## config.mk

```make
export PLATFORM = ihp-sg13g2
export DESIGN_NAME = serial_subtractor_flat
export DESIGN_NICKNAME = d
export VERILOG_FILES = /design/src/rtl/ser_arith_pkg.sv /design/src/rtl/serial_subtractor_if.sv /design/src/rtl/serial_subtractor_full_subtractor.sv /design/src/rtl/serial_subtractor.sv /design/src/flat_wrapper.sv
export SDC_FILE = /design/constraint.sdc
export NUM_CORES = 1
export LEC_CHECK = 0
export BUFFER_PORTS_ARGS = -buffer_cell sg13g2_buf_1
export CELL_PAD_IN_SITES_DETAIL_PLACEMENT = 0
export CELL_PAD_IN_SITES_GLOBAL_PLACEMENT = 1
export CORE_AREA = 22 22 85 88
export DETAILED_ROUTE_END_ITERATION = 8
export DIE_AREA = 0 0 107 110
export PLACE_DENSITY = 0.8
export SYNTH_ARGS = -nofsm -noshare
export SYNTH_HDL_FRONTEND = slang
export SYNTH_SLANG_ARGS = --single-unit
```

## constraint.sdc

```tcl
create_clock -name clk -period 2.15 [get_ports clk]
set_input_delay 0.3225 -clock clk [delete_from_list [all_inputs] [get_ports clk]]
set_output_delay 0.3225 -clock clk [all_outputs]
set_load 0.01 [all_outputs]
```

## src/rtl/ser_arith_pkg.sv

```systemverilog
// ----------------------------------------------------------------------------
// ser_arith_pkg
// Shared definitions for the bit-serial arithmetic blocks.
//   state_t        : control FSM encoding (IDLE, SHIFT, DONE), 2 bits
//   DEFAULT_WIDTH  : default operand/result width
// Optional feature macro used by the blocks importing this package:
//   SERIAL_SUB_ADD_MODE_EN (adds a sub/add mode select)
// ----------------------------------------------------------------------------
package ser_arith_pkg;

    typedef enum logic [1:0] {
        IDLE  = 2'd0,
        SHIFT = 2'd1,
        DONE  = 2'd2
    } state_t;

    localparam int DEFAULT_WIDTH = 4;

endpackage

```

## src/rtl/serial_subtractor_if.sv

```systemverilog
// ----------------------------------------------------------------------------
// serial_subtractor_if
// Request/response bundle of the serial subtractor.
//   start        : request, sampled only when the block is IDLE or DONE
//   a, b, bin    : operands, latched together with an accepted start
//   sub          : mode select (only with SERIAL_SUB_ADD_MODE_EN), 1 = subtract
//   busy         : high while the operation is shifting
//   done         : one-cycle pulse, d/bout valid from this cycle on
//   d, bout      : registered result and borrow (carry in add mode)
//   state        : debug view of the control FSM
// Modports: master (requester side), slave (serial_subtractor side).
//
// Handshake: a start seen at a clock edge while busy=0 is accepted at that
// edge and the operands are captured there; while busy=1 start is ignored
// and the operand inputs may change freely. The result is presented with a
// single done pulse; d/bout then hold until the next result or reset.
// A start asserted during the done cycle is accepted (back-to-back).
// ----------------------------------------------------------------------------
interface serial_subtractor_if
    import ser_arith_pkg::*;
#(
    parameter int WIDTH = DEFAULT_WIDTH
) ();

    logic             start;
    logic [WIDTH-1:0] a;
    logic [WIDTH-1:0] b;
    logic             bin;
`ifdef SERIAL_SUB_ADD_MODE_EN
    logic             sub;
`endif
    logic             busy;
    logic             done;
    logic [WIDTH-1:0] d;
    logic             bout;
    state_t           state;

    modport master (
        output start,
        output a,
        output b,
        output bin,
`ifdef SERIAL_SUB_ADD_MODE_EN
        output sub,
`endif
        input  busy,
        input  done,
        input  d,
        input  bout,
        input  state
    );

    modport slave (
        input  start,
        input  a,
        input  b,
        input  bin,
`ifdef SERIAL_SUB_ADD_MODE_EN
        input  sub,
`endif
        output busy,
        output done,
        output d,
        output bout,
        output state
    );

endinterface

```

## src/rtl/serial_subtractor_full_subtractor.sv

```systemverilog
// ----------------------------------------------------------------------------
// full_subtractor
// Combinational 1-bit subtract cell: d = a - b - bin, bout = borrow out.
// Ports:
//   a, b, bin : input bits
//   sub       : mode (only with SERIAL_SUB_ADD_MODE_EN); 1 = subtract,
//               0 = add (bin acts as carry-in, bout as carry-out)
//   d         : difference (or sum) bit
//   bout      : borrow-out (or carry-out)
// ----------------------------------------------------------------------------
module full_subtractor (
    input  logic a,
    input  logic b,
    input  logic bin,
`ifdef SERIAL_SUB_ADD_MODE_EN
    input  logic sub,
`endif
    output logic d,
    output logic bout
);

    logic x;

    assign x = a ^ b;
    // The result bit is the same XOR for addition and subtraction.
    assign d = x ^ bin;

`ifdef SERIAL_SUB_ADD_MODE_EN
    assign bout = sub ? ((~a & b) | (~x & bin))
                      : ((a & b) | (x & bin));
`else
    // Borrow when b exceeds a, or when they are equal and a borrow comes in.
    assign bout = (~a & b) | (~x & bin);
`endif

endmodule

```

## src/rtl/serial_subtractor.sv

```systemverilog
// ----------------------------------------------------------------------------
// serial_subtractor
// Bit-serial subtractor: d = a - b - bin (mod 2^WIDTH), LSB first, one bit
// per clock through a single full_subtractor cell and one borrow flip-flop.
// Ports:
//   clk  : rising-edge clock
//   rst  : asynchronous, active-high reset
//   bus  : serial_subtractor_if.slave (start/a/b/bin[/sub] in,
//          busy/done/d/bout/state out)
// Parameters:
//   WIDTH : operand/result width, >= 2
// Optional feature: SERIAL_SUB_ADD_MODE_EN adds bus.sub; sub=0 selects
// serial addition with bout as carry-out.
// Timing: start accepted at edge 0, WIDTH SHIFT cycles (busy=1), done high
// in the cycle after edge WIDTH.
// ----------------------------------------------------------------------------
module serial_subtractor
    import ser_arith_pkg::*;
#(
    parameter int WIDTH = DEFAULT_WIDTH
) (
    input  logic                clk,
    input  logic                rst,
    serial_subtractor_if.slave  bus
);

    localparam int              CW       = (WIDTH > 1) ? $clog2(WIDTH) : 1;
    localparam logic [CW-1:0]   LAST_BIT = CW'(WIDTH - 1);

    state_t           state;
    state_t           state_next;

    logic [WIDTH-1:0] a_sr;
    logic [WIDTH-1:0] b_sr;
    logic [WIDTH-1:0] r_sr;
    logic [WIDTH-1:0] d_q;
    logic [CW-1:0]    count;
    logic             borrow;
    logic             bout_q;

    logic             bit_d;
    logic             bit_bout;
    logic             load;
    logic             shift;
    logic             last;

`ifdef SERIAL_SUB_ADD_MODE_EN
    logic             sub_q;
`endif

    // ------------------------------------------------------------------
    // Bit slice
    // ------------------------------------------------------------------
    full_subtractor u_cell (
        .a    (a_sr[0]),
        .b    (b_sr[0]),
        .bin  (borrow),
`ifdef SERIAL_SUB_ADD_MODE_EN
        .sub  (sub_q),
`endif
        .d    (bit_d),
        .bout (bit_bout)
    );

    assign last = (count == LAST_BIT);

    // ------------------------------------------------------------------
    // Control FSM
    // ------------------------------------------------------------------
    always_ff @(posedge clk or posedge rst) begin
        if (rst) begin
            state <= IDLE;
        end else begin
            state <= state_next;
        end
    end

    always_comb begin
        state_next = state;
        load       = 1'b0;
        shift      = 1'b0;
        case (state)
            IDLE: begin
                if (bus.start) begin
                    load       = 1'b1;
                    state_next = SHIFT;
                end
            end
            SHIFT: begin
                shift = 1'b1;
                if (last) begin
                    state_next = DONE;
                end
            end
            DONE: begin
                // A new request in the done cycle starts the next op directly.
                if (bus.start) begin
                    load       = 1'b1;
                    state_next = SHIFT;
                end else begin
                    state_next = IDLE;
                end
            end
            default: begin
                state_next = IDLE;
            end
        endcase
    end

    // ------------------------------------------------------------------
    // Datapath
    // ------------------------------------------------------------------
    always_ff @(posedge clk or posedge rst) begin
        if (rst) begin
            a_sr   <= '0;
            b_sr   <= '0;
            r_sr   <= '0;
            d_q    <= '0;
            count  <= '0;
            borrow <= 1'b0;
            bout_q <= 1'b0;
`ifdef SERIAL_SUB_ADD_MODE_EN
            sub_q  <= 1'b1;
`endif
        end else if (load) begin
            a_sr   <= bus.a;
            b_sr   <= bus.b;
            r_sr   <= '0;
            count  <= '0;
            borrow <= bus.bin;
`ifdef SERIAL_SUB_ADD_MODE_EN
            sub_q  <= bus.sub;
`endif
        end else if (shift) begin
            a_sr   <= a_sr >> 1;
            b_sr   <= b_sr >> 1;
            borrow <= bit_bout;
            // Result bits enter at the MSB so the first (LSB) bit ends up
            // at position 0 after WIDTH shifts.
            r_sr   <= {bit_d, r_sr[WIDTH-1:1]};
            if (last) begin
                // Take the final bit straight from the cell; r_sr would only
                // hold it one edge later.
                d_q    <= {bit_d, r_sr[WIDTH-1:1]};
                bout_q <= bit_bout;
            end else begin
                count  <= count + 1'b1;
            end
        end
    end

    // ------------------------------------------------------------------
    // Outputs
    // ------------------------------------------------------------------
    assign bus.busy  = (state == SHIFT);
    assign bus.done  = (state == DONE);
    assign bus.d     = d_q;
    assign bus.bout  = bout_q;
    assign bus.state = state;

endmodule

```

## src/flat_wrapper.sv

```systemverilog
// flat-port wrapper written by rule: the top's interface ports become plain ports
module serial_subtractor_flat import ser_arith_pkg::*;
#(
    parameter int WIDTH = DEFAULT_WIDTH
)
  (clk, rst, bus_start, bus_a, bus_b, bus_bin, bus_busy, bus_done, bus_d, bus_bout, bus_state);
  serial_subtractor_if #(.WIDTH(WIDTH)) bus_i ();
  input  logic clk;
  input  logic rst;
  input wire logic [$bits(bus_i.start)-1:0] bus_start;
  input wire logic [$bits(bus_i.a)-1:0] bus_a;
  input wire logic [$bits(bus_i.b)-1:0] bus_b;
  input wire logic [$bits(bus_i.bin)-1:0] bus_bin;
  output wire logic [$bits(bus_i.busy)-1:0] bus_busy;
  output wire logic [$bits(bus_i.done)-1:0] bus_done;
  output wire logic [$bits(bus_i.d)-1:0] bus_d;
  output wire logic [$bits(bus_i.bout)-1:0] bus_bout;
  output wire logic [$bits(bus_i.state)-1:0] bus_state;
  assign bus_i.start = bus_start;
  assign bus_i.a = bus_a;
  assign bus_i.b = bus_b;
  assign bus_i.bin = bus_bin;
  assign bus_busy = bus_i.busy;
  assign bus_done = bus_i.done;
  assign bus_d = bus_i.d;
  assign bus_bout = bus_i.bout;
  assign bus_state = bus_i.state;
  serial_subtractor #(.WIDTH(WIDTH)) u_core (.clk(clk), .rst(rst), .bus(bus_i));
endmodule
```

==> results of run 1 <==
## cells in the mapped netlist
master,n
sg13g2_nor3_1,2
sg13g2_buf_1,1
sg13g2_nand2_1,14
sg13g2_or2_1,1
sg13g2_inv_1,7
sg13g2_o21ai_1,3
sg13g2_buf_4,1
sg13g2_nand2b_1,1
sg13g2_nor2_2,1
sg13g2_nor2b_1,2
sg13g2_buf_2,2
sg13g2_nor2b_2,1
sg13g2_a21oi_1,1
sg13g2_dfrbpq_1,21
sg13g2_nor2_1,2
sg13g2_nand2b_2,1
sg13g2_inv_4,1
sg13g2_inv_2,1
sg13g2_xnor2_1,2
sg13g2_mux2_1,4
sg13g2_a22oi_1,12
sg13g2_a21o_1,1
## flip-flops by register name, indices dropped and copies added (netlist names)
| register | flops |
|---|---|
| u_core.borrow | 1 |
| u_core.count | 2 |
| u_core.r_sr | 3 |
| u_core.bus.bout | 1 |
| u_core.a_sr | 4 |
| u_core.bus.state | 2 |
| u_core.bus.d | 4 |
| u_core.b_sr | 4 |
## cell families (layout without fill, tap and decap cells)
family / count (synthesis) / in the layout / synth area share
compound gates: 17 / 17 / 0.111
simple gates: 25 / 25 / 0.129
mux: 4 / 4 / 0.0450
xor+xnor: 2 / 2 / 0.0180
buf+inv: 13 / 42 / 0.0596
flops: 21 / 21 / 0.637
## final cells by class
type,instances,area share
sequential,21,0.566
multi-input combinational,48,0.269
timing repair buffer,25,0.0998
inverter,9,0.0309
clock buffer,5,0.0250
clock inverter,3,0.00898
## layer usage
metal	vias up	share of wire
Metal4	0	0.0091
Metal1	344	-
Metal5	-	0
Metal3	6	0.43
Metal2	262	0.56
## power groups by stage
stage	Combinational, W	Clock (W)	Sequential, W
5_1_grt	0.000415	0.000152	0.000851
4_1_cts	0.000370	0.000137	0.000839
6_report	0.000362	0.000132	0.000839
2_1_floorplan	0.000268	0	0.000843
3_3_place_gp	0.000356	0	0.000845
3_5_place_dp	0.000369	0	0.000848
## worst max path at each step
stage / endpoint / startpoint / slack (ns)
2_1_floorplan: u_core.a_sr[0] / rst / 1.27
3_3_place_gp: u_core.b_sr[3] / bus_start / 1.13
3_5_place_dp: u_core.a_sr[3] / bus_start / 1.09
4_1_cts: bus_busy / u_core.bus.state[1] / 1.08
5_1_grt: bus_busy / u_core.bus.state[0] / 1.02
6_report: bus_busy / u_core.bus.state[1] / 1.10
## metrics by stage
stage / setup slack (ns) / utilization / std cells / power (W)
4_1_cts: 1.08 / 0.450 / 111 / 0.00135
2_1_floorplan: 1.27 / - / 82 / 0.00111
5_1_grt: 1.02 / 0.450 / 111 / 0.00142
3_3_place_gp: 1.13 / 0.435 / 103 / 0.00120
3_5_place_dp: 1.09 / 0.435 / 103 / 0.00122
6_report: 1.10 / 0.450 / 111 / 0.00133
## worst max-delay path: cells and delay by family, from the launching register on
family	cells	cell delay (ns)
buffers and inverters	2	0.20
AND/OR/NAND/NOR	1	0.14
flip-flops	1	0.20
==> flow_results.org, run 1 <==
** Synth
- The biggest area contributor in the post-synthesis netlist is sg13g2_dfrbpq_1.
- Seq cells post-synth :: 21
- Of the post-synthesis cell area, the dominant cell type holds 0.637.
- Cell types with the largest area share after synthesis :: sg13g2_dfrbpq_1 64%, sg13g2_a22oi_1 8.1%, sg13g2_nand2_1 6.3%
- In this run the cell area of the synthesized design comes to 1610 um^2.
- Syn avg cell area :: 19.7 um^2
- Unique masters post-synth :: 22
- Synthesis produced a netlist whose cell count is 82.
- For this run, the number of Yosys warnings is 1.
- When the netlist entered floorplanning its net count stood at 94.
- Proportion of synthesized chip area in sequential cells :: 0.637

** Worst setup path
- Critical setup path kind :: register to primary output
- At the worst endpoint, the required time is 1.83 ns.
- Endpoint arrival time on the critical path :: a little over 0.7 ns
- The endpoint identified for the worst register-to-register timing path is u_core.b_sr[2].
- Along the worst path, the maximum fanout reaches 7.
- Counting cells, the worst reg-to-reg path comes to 6.
- The largest single stage delay on the critical path is 0.20 ns.
- Across all register-to-register paths, the minimum setup slack is around 1.2 ns.
- STA classifies the critical path startpoint as a register.
- Critical path, cell by cell :: nand2b_2, inv_2, buf_1
- STA classifies the critical path endpoint as a primary output.
- Standard cell with the maximum stage delay on the critical path :: sg13g2_dfrbpq_1
- Start of the worst register-to-register path :: u_core.bus.state[1]

** STA
- In the final timing run, aggregate negative setup slack is 0 ns.
- Final count of pins violating max slew :: 0
- Fmax :: 956 MHz
- Hold timing on the final database bottoms out at a slack of approximately 0.29 ns.
- Setup repair after global routing left no endpoint under its margin.
- Slew headroom :: 0.914
- Period utilisation layout :: 0.486
- Shortest period the worst path allows :: 1.05 ns
- Setup violations remaining at the end of the flow were counted as 0.
- Clock skew on the completed layout was measured at 0.00304 ns.
- Total count of hold-check failures in the final report :: 0
- Max-fanout violation count :: 0
- Worst slew pin tran :: 0.216 ns

** Hold path
- Path type of the worst min-delay path :: register to register
- The worst hold path terminates at u_core.bus.bout.
- In this run the most critical hold path is launched from u_core.bus.bout.
- Hold Path Depth :: 2

** Final layout
- Top library cells by usage in the layout, fill and taps aside :: 25 x sg13g2_buf_1, 21 x sg13g2_dfrbpq_1, 14 x sg13g2_nand2_1, 12 x sg13g2_a22oi_1, 10 x sg13g2_inv_1
- Layout filler cell count :: 249
- Summing all multi-input logic gate instances after layout gives 490 um^2.
- Antenna fix cells :: 0
- Fraction of final layout cells with drive strength greater than 1 :: 0.0901
- Most common cell after layout, fill and taps aside :: sg13g2_buf_1
- Total number of nets in the final design :: 122
- Synthesis-to-layout area growth :: 12.6%
- Once layout is done, the placed cells without fillers occupy 1820 um^2.
- Sequential standard cell area :: around 1000 um^2

** Detailed routing
- Detailed Routing Iterations Pass 1 :: 4
- Routed WL :: roughly 2600 um
- The final route contains around 610 vias.
- Post-detailed-route count of antenna-violating nets :: 0
- Dividing the detail-routed wire length by the instance count gives 23.8 um.
- Wl on Metal2 :: 1480 um
- Initial DRC Count :: 21
- Detailed routing placed a total of approximately 24 um of wire on Metal4.
- Amount of wire on Metal3 after detailed routing :: roughly 1100 um
- # DRC :: 0
- Detail-routed via count per cell :: about 5.5

** CTS
- Clock insertion delay at the later pin of the skew report :: 0.19 ns
- Number of buffers on the longest clock path :: 2
- CTS Buf Count :: 5
- Buffers added to address setup during post-CTS repair amount to 0.
- Clock-pin slew was measured on the worst setup and hold paths at 0.06 ns.
- Clock tree synthesis selected as its root buffer the cell sg13g2_buf_2.
- Cts hold-fix bufs :: 0
- CTS saw 21 sinks.
- The clock tree synthesis step divided the H-tree into 2 levels.
- Clock tree from TritonCTS :: built
- Once the clock tree was built, the resizer swapped 0 gates to a different size.

** GRT
- Metal2 Resource Use GR :: 0.0837
- Maximum number of pins on one net before global-route repair :: 9
- Metal4 capacity usage during global routing :: 0
- In the global route stage, Metal3 resource usage came out at 0.0561.
- The number of global-route vias before repair is roughly 700.
- Number of antenna violations at the first check in global routing :: 0
- The first global-routing pass estimated 4280 um of wire.
- The global routing stage identified its most utilized layer as Metal2.
- Across every metal layer, demand over resource in global routing totals 0.0342.
- Gr ovfl total :: 0

** Pwr
- The internal portion of the total power is about 0.001 W.
- Power spent charging and discharging nets :: around 0.00035 W
- Sw Share :: 0.265
- Fraction of power consumed by the clock network :: 0.099
- Combinational cell fraction of total power :: 0.272
- VDD sags by at most about 0.0038 V.
- Power density of the placed cells :: 733 nW/um^2
- For this design the static power due to leakage is 145 nW.
- Of the total power, registers draw 0.629.

** Job
- The tool flagged a number of max-cap violations equal to 0.

** Die
- In this run the vertical extent of the chip is 110 um.
- The core region is about 4000 um^2.
- The flow inserted 0 tap cells.
- The die is 107 um wide.
- The die covers approximately 12000 um^2.
- The floorplan has 17 rows.
- Initial Utilization :: 0.400
- Number of I/O pins :: 21

** Placed design
- Post-detailed-placement cell area :: 1760 um^2
- After legalization and detailed placement, the total HPWL measured 2090 um.
- At the end of routability-driven placement, the weighted congestion stood at roughly 0.50.
- Number of I/O port buffers :: 20

** Status
- The flow ran to the end, and the final reports show no timing, DRC or antenna violations.
Power figures use the tool's default switching activity.
==> run 2, diff against run 1 <==
--- a/config.mk
+++ b/config.mk
@@ -5,13 +5,14 @@
 export SDC_FILE = /design/constraint.sdc
 export NUM_CORES = 1
 export LEC_CHECK = 0
+export ABC_AREA = 1
 export BUFFER_PORTS_ARGS = -buffer_cell sg13g2_buf_1
 export CELL_PAD_IN_SITES_DETAIL_PLACEMENT = 0
 export CELL_PAD_IN_SITES_GLOBAL_PLACEMENT = 1
-export CORE_AREA = 22 22 85 88
+export CORE_MARGIN = 22
+export CORE_UTILIZATION = 38
 export DETAILED_ROUTE_END_ITERATION = 8
-export DIE_AREA = 0 0 107 110
-export PLACE_DENSITY = 0.8
+export PLACE_DENSITY = 0.78
 export SYNTH_ARGS = -nofsm -noshare
 export SYNTH_HDL_FRONTEND = slang
 export SYNTH_SLANG_ARGS = --single-unit
==> constraint.sdc (replaced) <==
create_clock -name clk -period 0.94 [get_ports clk]
set_input_delay 0.141 -clock clk [delete_from_list [all_inputs] [get_ports clk]]
set_output_delay 0.141 -clock clk [all_outputs]
set_load 0.01 [all_outputs]
==> run 2 against run 1 <==
  * Critical path type unchanged
  * Global-route usage hardly changed
  * Core utilization is 1.4 points higher
  * Wire length is 5.5% higher
  * Cell count is 21% higher
  * Critical path depth is 2 higher
  * Synthesized cell count is 22% higher
  * Synthesized area is 5.5% higher
  * Register-to-register slack worse by 1.1 ns
  * Combinational power grew to 2.8 times the previous value
  * Sequential power is 130% higher
  * Hold slack worse by 0.19 ns
  * Clock-buffer cell count stayed put
  * Critical endpoint unchanged
==> flow_results.org, run 2 <==
** CTS
- Sinks on Clock Net :: 21
- Number of buffers on the longest clock path :: 2
- Clock insertion delay at the later pin of the skew report :: 0.19 ns
- Root buffer cell :: sg13g2_buf_2
- Clock tree from TritonCTS :: built
- CTS clk-pin slew, worst paths :: ~0.06 ns
- Counting the buffers created by CTS gives 5.
- In this run the number of H-tree levels came out at 2.

** Worst setup path
- Data on the critical path is required at its endpoint by 0.80 ns.
- Start of the worst register-to-register path :: u_core.bus.state[1]
- For the worst flop-to-flop path, the logic depth is 7.
- The worst setup path is launched from a register.
- Endpoint arrival time on the critical path :: between 0.7 and 0.8 ns
- The endpoint identified for the worst register-to-register timing path is u_core.bus.d[3].
- In this run the worst path has a maximum fanout of 8.
- Kind of end point of the critical path :: primary output
- The critical path is of the register to primary output type.
- Worst setup slack for register-to-register paths :: 0.09 ns

** Pwr
- Highest ir drop seen on vdd :: 0.0169 V
- In this run the static leakage power is around 150 nW.
- In this run the power density over the cells is 1640 nW/um^2.

** Hold path
- Along the worst hold path, the cell count comes to 3.
- The tightest min-delay check is of the input pin to register type.
- Hold path endpoint :: u_core.a_sr[3]
- The worst hold path begins at bus_a[3].

** Synth
- After synthesis the cells add up to 1700 um^2.
- After synthesis the netlist holds a flip-flop and latch count of 21.
- Unique masters post-synth :: 17
- Proportion of synthesized chip area in sequential cells :: 0.604
- Among all flip-flop cells after synthesis, the most frequent one is sg13g2_dfrbpq_1.
- Post-synthesis cell count :: 100
- Syn avg cell area :: approximately 17 um^2
- After synthesis, the most frequently instantiated cells are 21 x sg13g2_dfrbpq_1, 20 x sg13g2_nand2_1, 17 x sg13g2_inv_1.
- Post-synth top area cell :: sg13g2_dfrbpq_1
- Ranked by total cell area, the synthesized netlist is headed by sg13g2_dfrbpq_1 60%, sg13g2_nand2_1 8.5%, sg13g2_o21ai_1 6.4%.
- In the post-synthesis netlist, the cell with the most instances is sg13g2_dfrbpq_1.
- Yosys top cell area share :: 0.604
- For this run, the number of Yosys warnings is 1.
- Counting every net in the synthesized netlist gives between 100 and 150.

** GRT
- After global routing the overflow that remains totals 0.
- Maximum number of pins on one net before global-route repair :: 9
- Via count of the first global-routing pass :: just under 800
- Global-route usage over all layers :: 0.0341
- Global-route wire length before repair :: about 4500 um
- The number of antenna violations at the first check in global routing was 0.

** Detailed routing
- Once detail routing completed, the nets flagged for antenna violations numbered 0.
- For this run, design rule violations remaining after detail routing come to 0.
- The first routing iteration left 23 violations.
- Detail-routed via count per cell :: approximately 5.3
- The first TritonRoute pass finished after 4 iterations.
- For this block, the via count after detailed routing is ~710.
- Routed WL per cell :: 20.8 um
- The routed design has 2780 um of wire.

** STA
- Setup violations remaining at the end of the flow were counted as 0.
- Slew headroom :: 0.921
- Final worst-path setup slack :: approximately 0.09 ns
- The clock period could shrink to 0.853 ns.
- Unrepaired setup endpoints after global routing :: false
- Between clock sinks in the finished design, the worst skew comes to between 0.003 and 0.004 ns.
- Setup Total Neg Slack :: 0 ns
- The number of max-fanout violations in the final report came to 0.
- Total count of hold-check failures in the final report :: 0
- Final count of pins violating max slew :: 0
- Worst slew pin tran :: 0.198 ns
- In the finished design, the share of the clock period the worst path needs comes to 0.907.
- The tightest hold path in the finished design has a slack of just under 0.1 ns.
- Fmax :: 1170 MHz

** Die
- The die is about 110 um wide.
- Taps Inserted :: 0
- Number of standard-cell rows in the floorplan :: 17
- Number of I/O pins :: 21
- Overall die area :: 12300 um^2
- Initial Utilization :: 0.397
- The total area inside the core boundary comes to about 4300 um^2.
- The die is about 110 um tall.

** Status
- Status :: complete, no violations

** Final layout
- Fraction of final layout cells with drive strength greater than 1 :: 0.142
- Antenna fix cells :: 0
- Leaving out fill and tap cells, the most frequent cells in the layout are 23 x sg13g2_buf_1, 20 x sg13g2_nand2_1, 19 x sg13g2_inv_1, 19 x sg13g2_dfrbpq_1, 12 x sg13g2_o21ai_1.
- Excluding fillers, the count of instances in the completed layout stands at between 100 and 150.
- Across the whole layout, storage elements account for 1030 um^2.
- Combined area of the multi-input logic cells :: between 500 and 600 um^2
- Synthesis-to-layout area growth :: 16.7%
- At the end of the flow, the number of nets in the layout was 145.
- The library cell used most frequently in the layout, excluding fill and tap cells, is sg13g2_buf_1.
- Counting the fill cells in the layout gives 261.

** Placed design
- Detailed placement finished with a half-perimeter wire length of 2120 um.
- OpenSTA, run right after detailed placement, puts the worst setup slack at 0.100 ns.
- Counting tap cells, the placed design contains a total of 122 instances.
- Weighted congestion reported at the end of routability-driven placement :: 0.513
- Number of I/O port buffers :: 20

** Job
- The tool flagged a number of max-cap violations equal to 0.
-- run 2: cell types whose count changed after synthesis, sizes merged, moves of 2 or more --
cell / change
inv: +10
o21ai: +9
nand2: +8
a22oi: -6
a21oi: +5
mux2: -3
nor2: +3
nor2b: -3
nor3: -2
-- run 2: logic make-up (layout without fill, tap and decap cells) --
group | Yosys count | count (layout) | share of synthesized area
DFF | 21 | 21 | 0.604
buffers and inverters | 22 | 56 | 0.0991
muxes | 1 | 1 | 0.0107
xor gates and xnor gates | 1 | 1 | 0.00852
and+or+nand+nor | 30 | 30 | 0.136
AOI/OAI and AO/OA | 25 | 25 | 0.142
-- run 2: repair_timing --
action | 4_1_cts | 5_1_grt
setup buffers | 0 | 4
endpoints found under the setup margin | 1 | 1
pin swaps | 0 | 1
hold buffers | 0 | 0
endpoints found under the hold margin | 0 | 0
resized for setup | 4 | 4
-- run 2: power breakdown --
group,total (W),switching [W],internal [W]
Combinational,0.00102,0.000564,0.000454
Sequential,0.00193,0.000146,0.00178
Clock,0.000307,0.000191,0.000116
-- run 2: through the flow --
stage	total power [W]	util	instance area (um^2)
after floorplan	0.00265	-	1700
after detailed placement	0.00285	0.433	1860
after CTS	0.00320	0.452	1940
after global routing	0.00348	0.464	1990
final	0.00326	0.464	1990
after global placement	0.00282	0.433	1860
-- run 2: how the worst max path moves through the flow --
stage / to / cells past startpoint / from
2_1_floorplan: u_core.bus.d[0] / 3 / u_core.bus.state[0]
5_1_grt: bus_busy / 5 / u_core.bus.state[1]
3_5_place_dp: u_core.b_sr[3] / 5 / u_core.bus.state[0]
3_3_place_gp: u_core.b_sr[2] / 5 / u_core.bus.state[0]
4_1_cts: bus_busy / 5 / u_core.bus.state[1]
6_report: bus_busy / 5 / u_core.bus.state[1]
-- run 2: per-layer routing --
layer	GRT usage	wire length, um
Metal5	0	0
Metal4	0	15
Metal3	0.0590	1380
Metal2	0.0795	1390
-- run 2: worst max-delay path, stage by stage, from the launching register on --
cell             delay (ns)
sg13g2_dfrbpq_2        0.20
sg13g2_inv_2           0.03
sg13g2_nand2_2         0.07
sg13g2_inv_4           0.06
sg13g2_buf_8           0.09
sg13g2_buf_8           0.07
-- run 2: layout make-up --
cell class              instances  area share
inverters                      19      0.0566
clock inverters                 3     0.00821
flip-flops and latches         21       0.519
repair buffers                 29       0.139
clock buffers                   5      0.0228
multi-input cells              57       0.255
==> run 3, diff against run 2 <==
--- a/config.mk
+++ b/config.mk
@@ -9,7 +9,7 @@
 export BUFFER_PORTS_ARGS = -buffer_cell sg13g2_buf_1
 export CELL_PAD_IN_SITES_DETAIL_PLACEMENT = 0
 export CELL_PAD_IN_SITES_GLOBAL_PLACEMENT = 1
-export CORE_MARGIN = 22
+export CORE_MARGIN = 24
 export CORE_UTILIZATION = 38
 export DETAILED_ROUTE_END_ITERATION = 8
 export PLACE_DENSITY = 0.78
==> run 3 against run 2 <==
  * Total power about the same
  * Non-clock buffer count increased by 1
  * Die area increased by 7.3%
==> flow_results.org, run 3 (same netlist as run 2, synthesis figures left out) <==
** Detailed routing
- Routed WL per cell :: 21.7 um
- After the first detailed-routing iteration, the DRC count stood at 26.
- In the final routing, the length of wire on Metal2 measures 1420 um.
- Using the TritonRoute via totals, the vias-per-cell ratio works out to ~5.4.
- Amount of wire on Metal3 after detailed routing :: between 1000 and 1500 um
- Before antenna repair, the detailed router went through 4 iterations.
- Once detail routing completed, the nets flagged for antenna violations numbered 0.
- Detailed routing placed a total of between 30 and 40 um of wire on Metal4.
- In the routed design, unresolved DRC markers number 0.
- The final route contains 732 vias.
- Routed WL :: 2930 um

** Worst setup path
- Critical setup path kind :: register to primary output
- Worst setup slack for register-to-register paths :: around 0.1 ns
- Critical register-to-register path endpoint :: u_core.bus.d[0]
- Critical Path Source Type :: register
- Critical path, cell by cell :: inv_2, nand2_2, inv_4, buf_8, buf_2
- Standard cell with the maximum stage delay on the critical path :: sg13g2_dfrbpq_2
- Origin of the worst setup path :: u_core.bus.state[1]
- In this run the critical register-to-register path is launched from u_core.bus.state[1].
- The largest single stage delay on the critical path is 0.20 ns.
- STA classifies the critical path endpoint as a primary output.
- Data required time at the worst endpoint :: 0.80 ns
- Worst reg2reg path depth :: 5
- Data on the critical path arrives at its endpoint at 0.72 ns.
- Of all nets on the critical path, the largest fanout is 8.

** Placed design
- Weighted congestion reported at the end of routability-driven placement :: 0.468
- Number of I/O port buffers :: 20
- At the placement stage, the worst setup path has a slack of 0.109 ns.
- Placed wire-length estimate after detailed placement :: 2230 um

** Die
- Across the placement rows, the number of tap cells is 0.
- The die covers between 10000 and 15000 um^2.
- Die span in y :: 115 um
- Number of standard-cell rows in the floorplan :: 17
- Area of the placeable core :: 4290 um^2
- The die is around 110 um wide.
- Number of I/O pins :: 21
- Initial Utilization :: 0.397

** Final layout
- Fraction of final layout cells with drive strength greater than 1 :: 0.126
- Most common cell after layout, fill and taps aside :: sg13g2_buf_1
- Total number of nets in the final design :: 146
- The top cell types in the final layout, fill and taps aside, are 26 x sg13g2_buf_1, 20 x sg13g2_nand2_1, 19 x sg13g2_inv_1, 19 x sg13g2_dfrbpq_1, 12 x sg13g2_o21ai_1.
- The repair_antennas step left the layout with diodes totalling 0.
- Synthesis-to-layout area growth :: 15.4%
- The filler cells instantiated in the layout total 272.

** STA
- Worst setup skew after layout :: 0.00564 ns
- Final count of pins violating max slew :: 0
- Smallest hold slack :: 0.0998 ns
- Adding up every negative setup slack in the final design gives 0 ns.
- Derived from the worst setup path, the maximum achievable clock frequency is approximately 1200 MHz.
- Final worst-path setup slack :: 0.0797 ns
- Setup-failing EPs final :: 0
- For the pin with the worst max-slew slack, the measured transition is 0.240 ns.
- Measured against its own limit, the worst slew margin works out to 0.904.
- Period utilisation layout :: 0.915
- The count of final hold-check violations was 0.
- Shortest period the worst path allows :: 0.860 ns
- Unrepaired setup endpoints after global routing :: false
- Max-fanout violation count :: 0

** Pwr
- The share of total power dissipated in the clock network is 0.097.
- Leakage power figure :: around 150 nW
- Internal power comes to around 0.0023 W.
- Sequential cell fraction of total power :: 0.591
- Sw Share :: 0.283
- The worst-case IR drop observed on VDD is around 0.012 V.
- The share of total power dissipated in combinational logic is 0.311.
- For this design the ratio of total power to cell area is roughly 1700 nW/um^2.
- Power spent charging and discharging nets :: a little over 0.0009 W

** CTS
- Cts hold-fix bufs :: 0
- Clock insertion delay at the later pin of the skew report :: around 0.2 ns
- Clock tree synthesis found a total of 21 sinks.
- Clock-pin slew was measured on the worst setup and hold paths at 0.07 ns.
- Root buffer cell :: sg13g2_buf_2
- In this run, CTS created clock tree buffers numbering 5.
- The H-tree was split into 2 levels.
- Clock tree from TritonCTS :: built
- Number of buffers on the longest clock path :: 2

** Hold path
- Hold path endpoint :: u_core.a_sr[3]
- Hold Path Depth :: 3
- Worst hold start :: bus_a[3]
- The min-delay analysis places its worst path in the category input pin to register.

** GRT
- Number of antenna violations at the first check in global routing :: 0
- Via count of the first global-routing pass :: 774
- Global-route wire length before repair :: 4740 um
- In the global route stage, overall resource usage came out at 0.0351.
- Entering global routing, the biggest net connects 9 pins.
- For this run the aggregate overflow at the end of global routing stands at 0.

** Job
- Max_cap viols :: 0

** Status
- The run finished with clean final reports.
## run 3: changes by cell type in the layout (fill, tap and decap cells not counted)
cell	change
sg13g2_buf_2	+1
sg13g2_buf_8	-1
sg13g2_buf_4	-2
sg13g2_buf_1	+3
## run 3: how the worst max path moves through the flow
stage                      endpoint  cells after the start
floorplan           u_core.bus.d[0]                      3
global placement     u_core.b_sr[2]                      5
detailed placement   u_core.b_sr[3]                      5
CTS                        bus_busy                      5
global route        u_core.bus.d[2]                      7
finish                     bus_busy                      5
## run 3: cell type report
class / count / area (um^2) / share of cell area
sequential: 21 / 1030 / 0.525
clock buffer: 5 / 45.4 / 0.0231
clock inverter: 3 / 16.3 / 0.00830
inverter: 19 / 112 / 0.0572
multi-input combinational: 57 / 506 / 0.257
timing repair buffer: 30 / 254 / 0.129
## run 3: stage by stage
| stage | total power, W | std cells | util | area [um^2] |
|---|---|---|---|---|
| after CTS | 0.00324 | 131 | 0.451 | 1930 |
| after floorplan | 0.00265 | 100 | - | 1700 |
| after global routing | 0.00348 | 135 | 0.459 | 1970 |
| final | 0.00326 | 135 | 0.459 | 1970 |
| after detailed placement | 0.00286 | 123 | 0.432 | 1850 |
| after global placement | 0.00283 | 123 | 0.432 | 1850 |
## run 3: power groups by stage
stage	Sequential (W)	Combinational (W)	Clock, W
global route	0.00196	0.00115	0.000369
CTS	0.00193	0.000977	0.000333
global placement	0.00193	0.000899	0
finish	0.00193	0.00101	0.000317
detailed placement	0.00195	0.000916	0
floorplan	0.00195	0.000702	0
## run 3: worst max-delay path, delay by kind of cell (launching register included)
family                 cells  cell delay, ns
DFF                        1            0.20
buffers and inverters      4            0.24
and+or+nand+nor            1            0.08
## run 3: repair_timing
item | CTS | global route
setup endpoints to repair | 1 | 1
resized for setup | 5 | 2
setup buffers | 0 | 4
endpoints found under the hold margin | 0 | 0
## run 3: metal layers
layer / vias up / track usage / part of all wire
Metal4: 0 / 0 / 0.011
Metal2: 326 / 0.0863 / 0.48
Metal1: 400 / - / -
Metal5: - / 0 / 0
Metal3: 6 / 0.0574 / 0.50
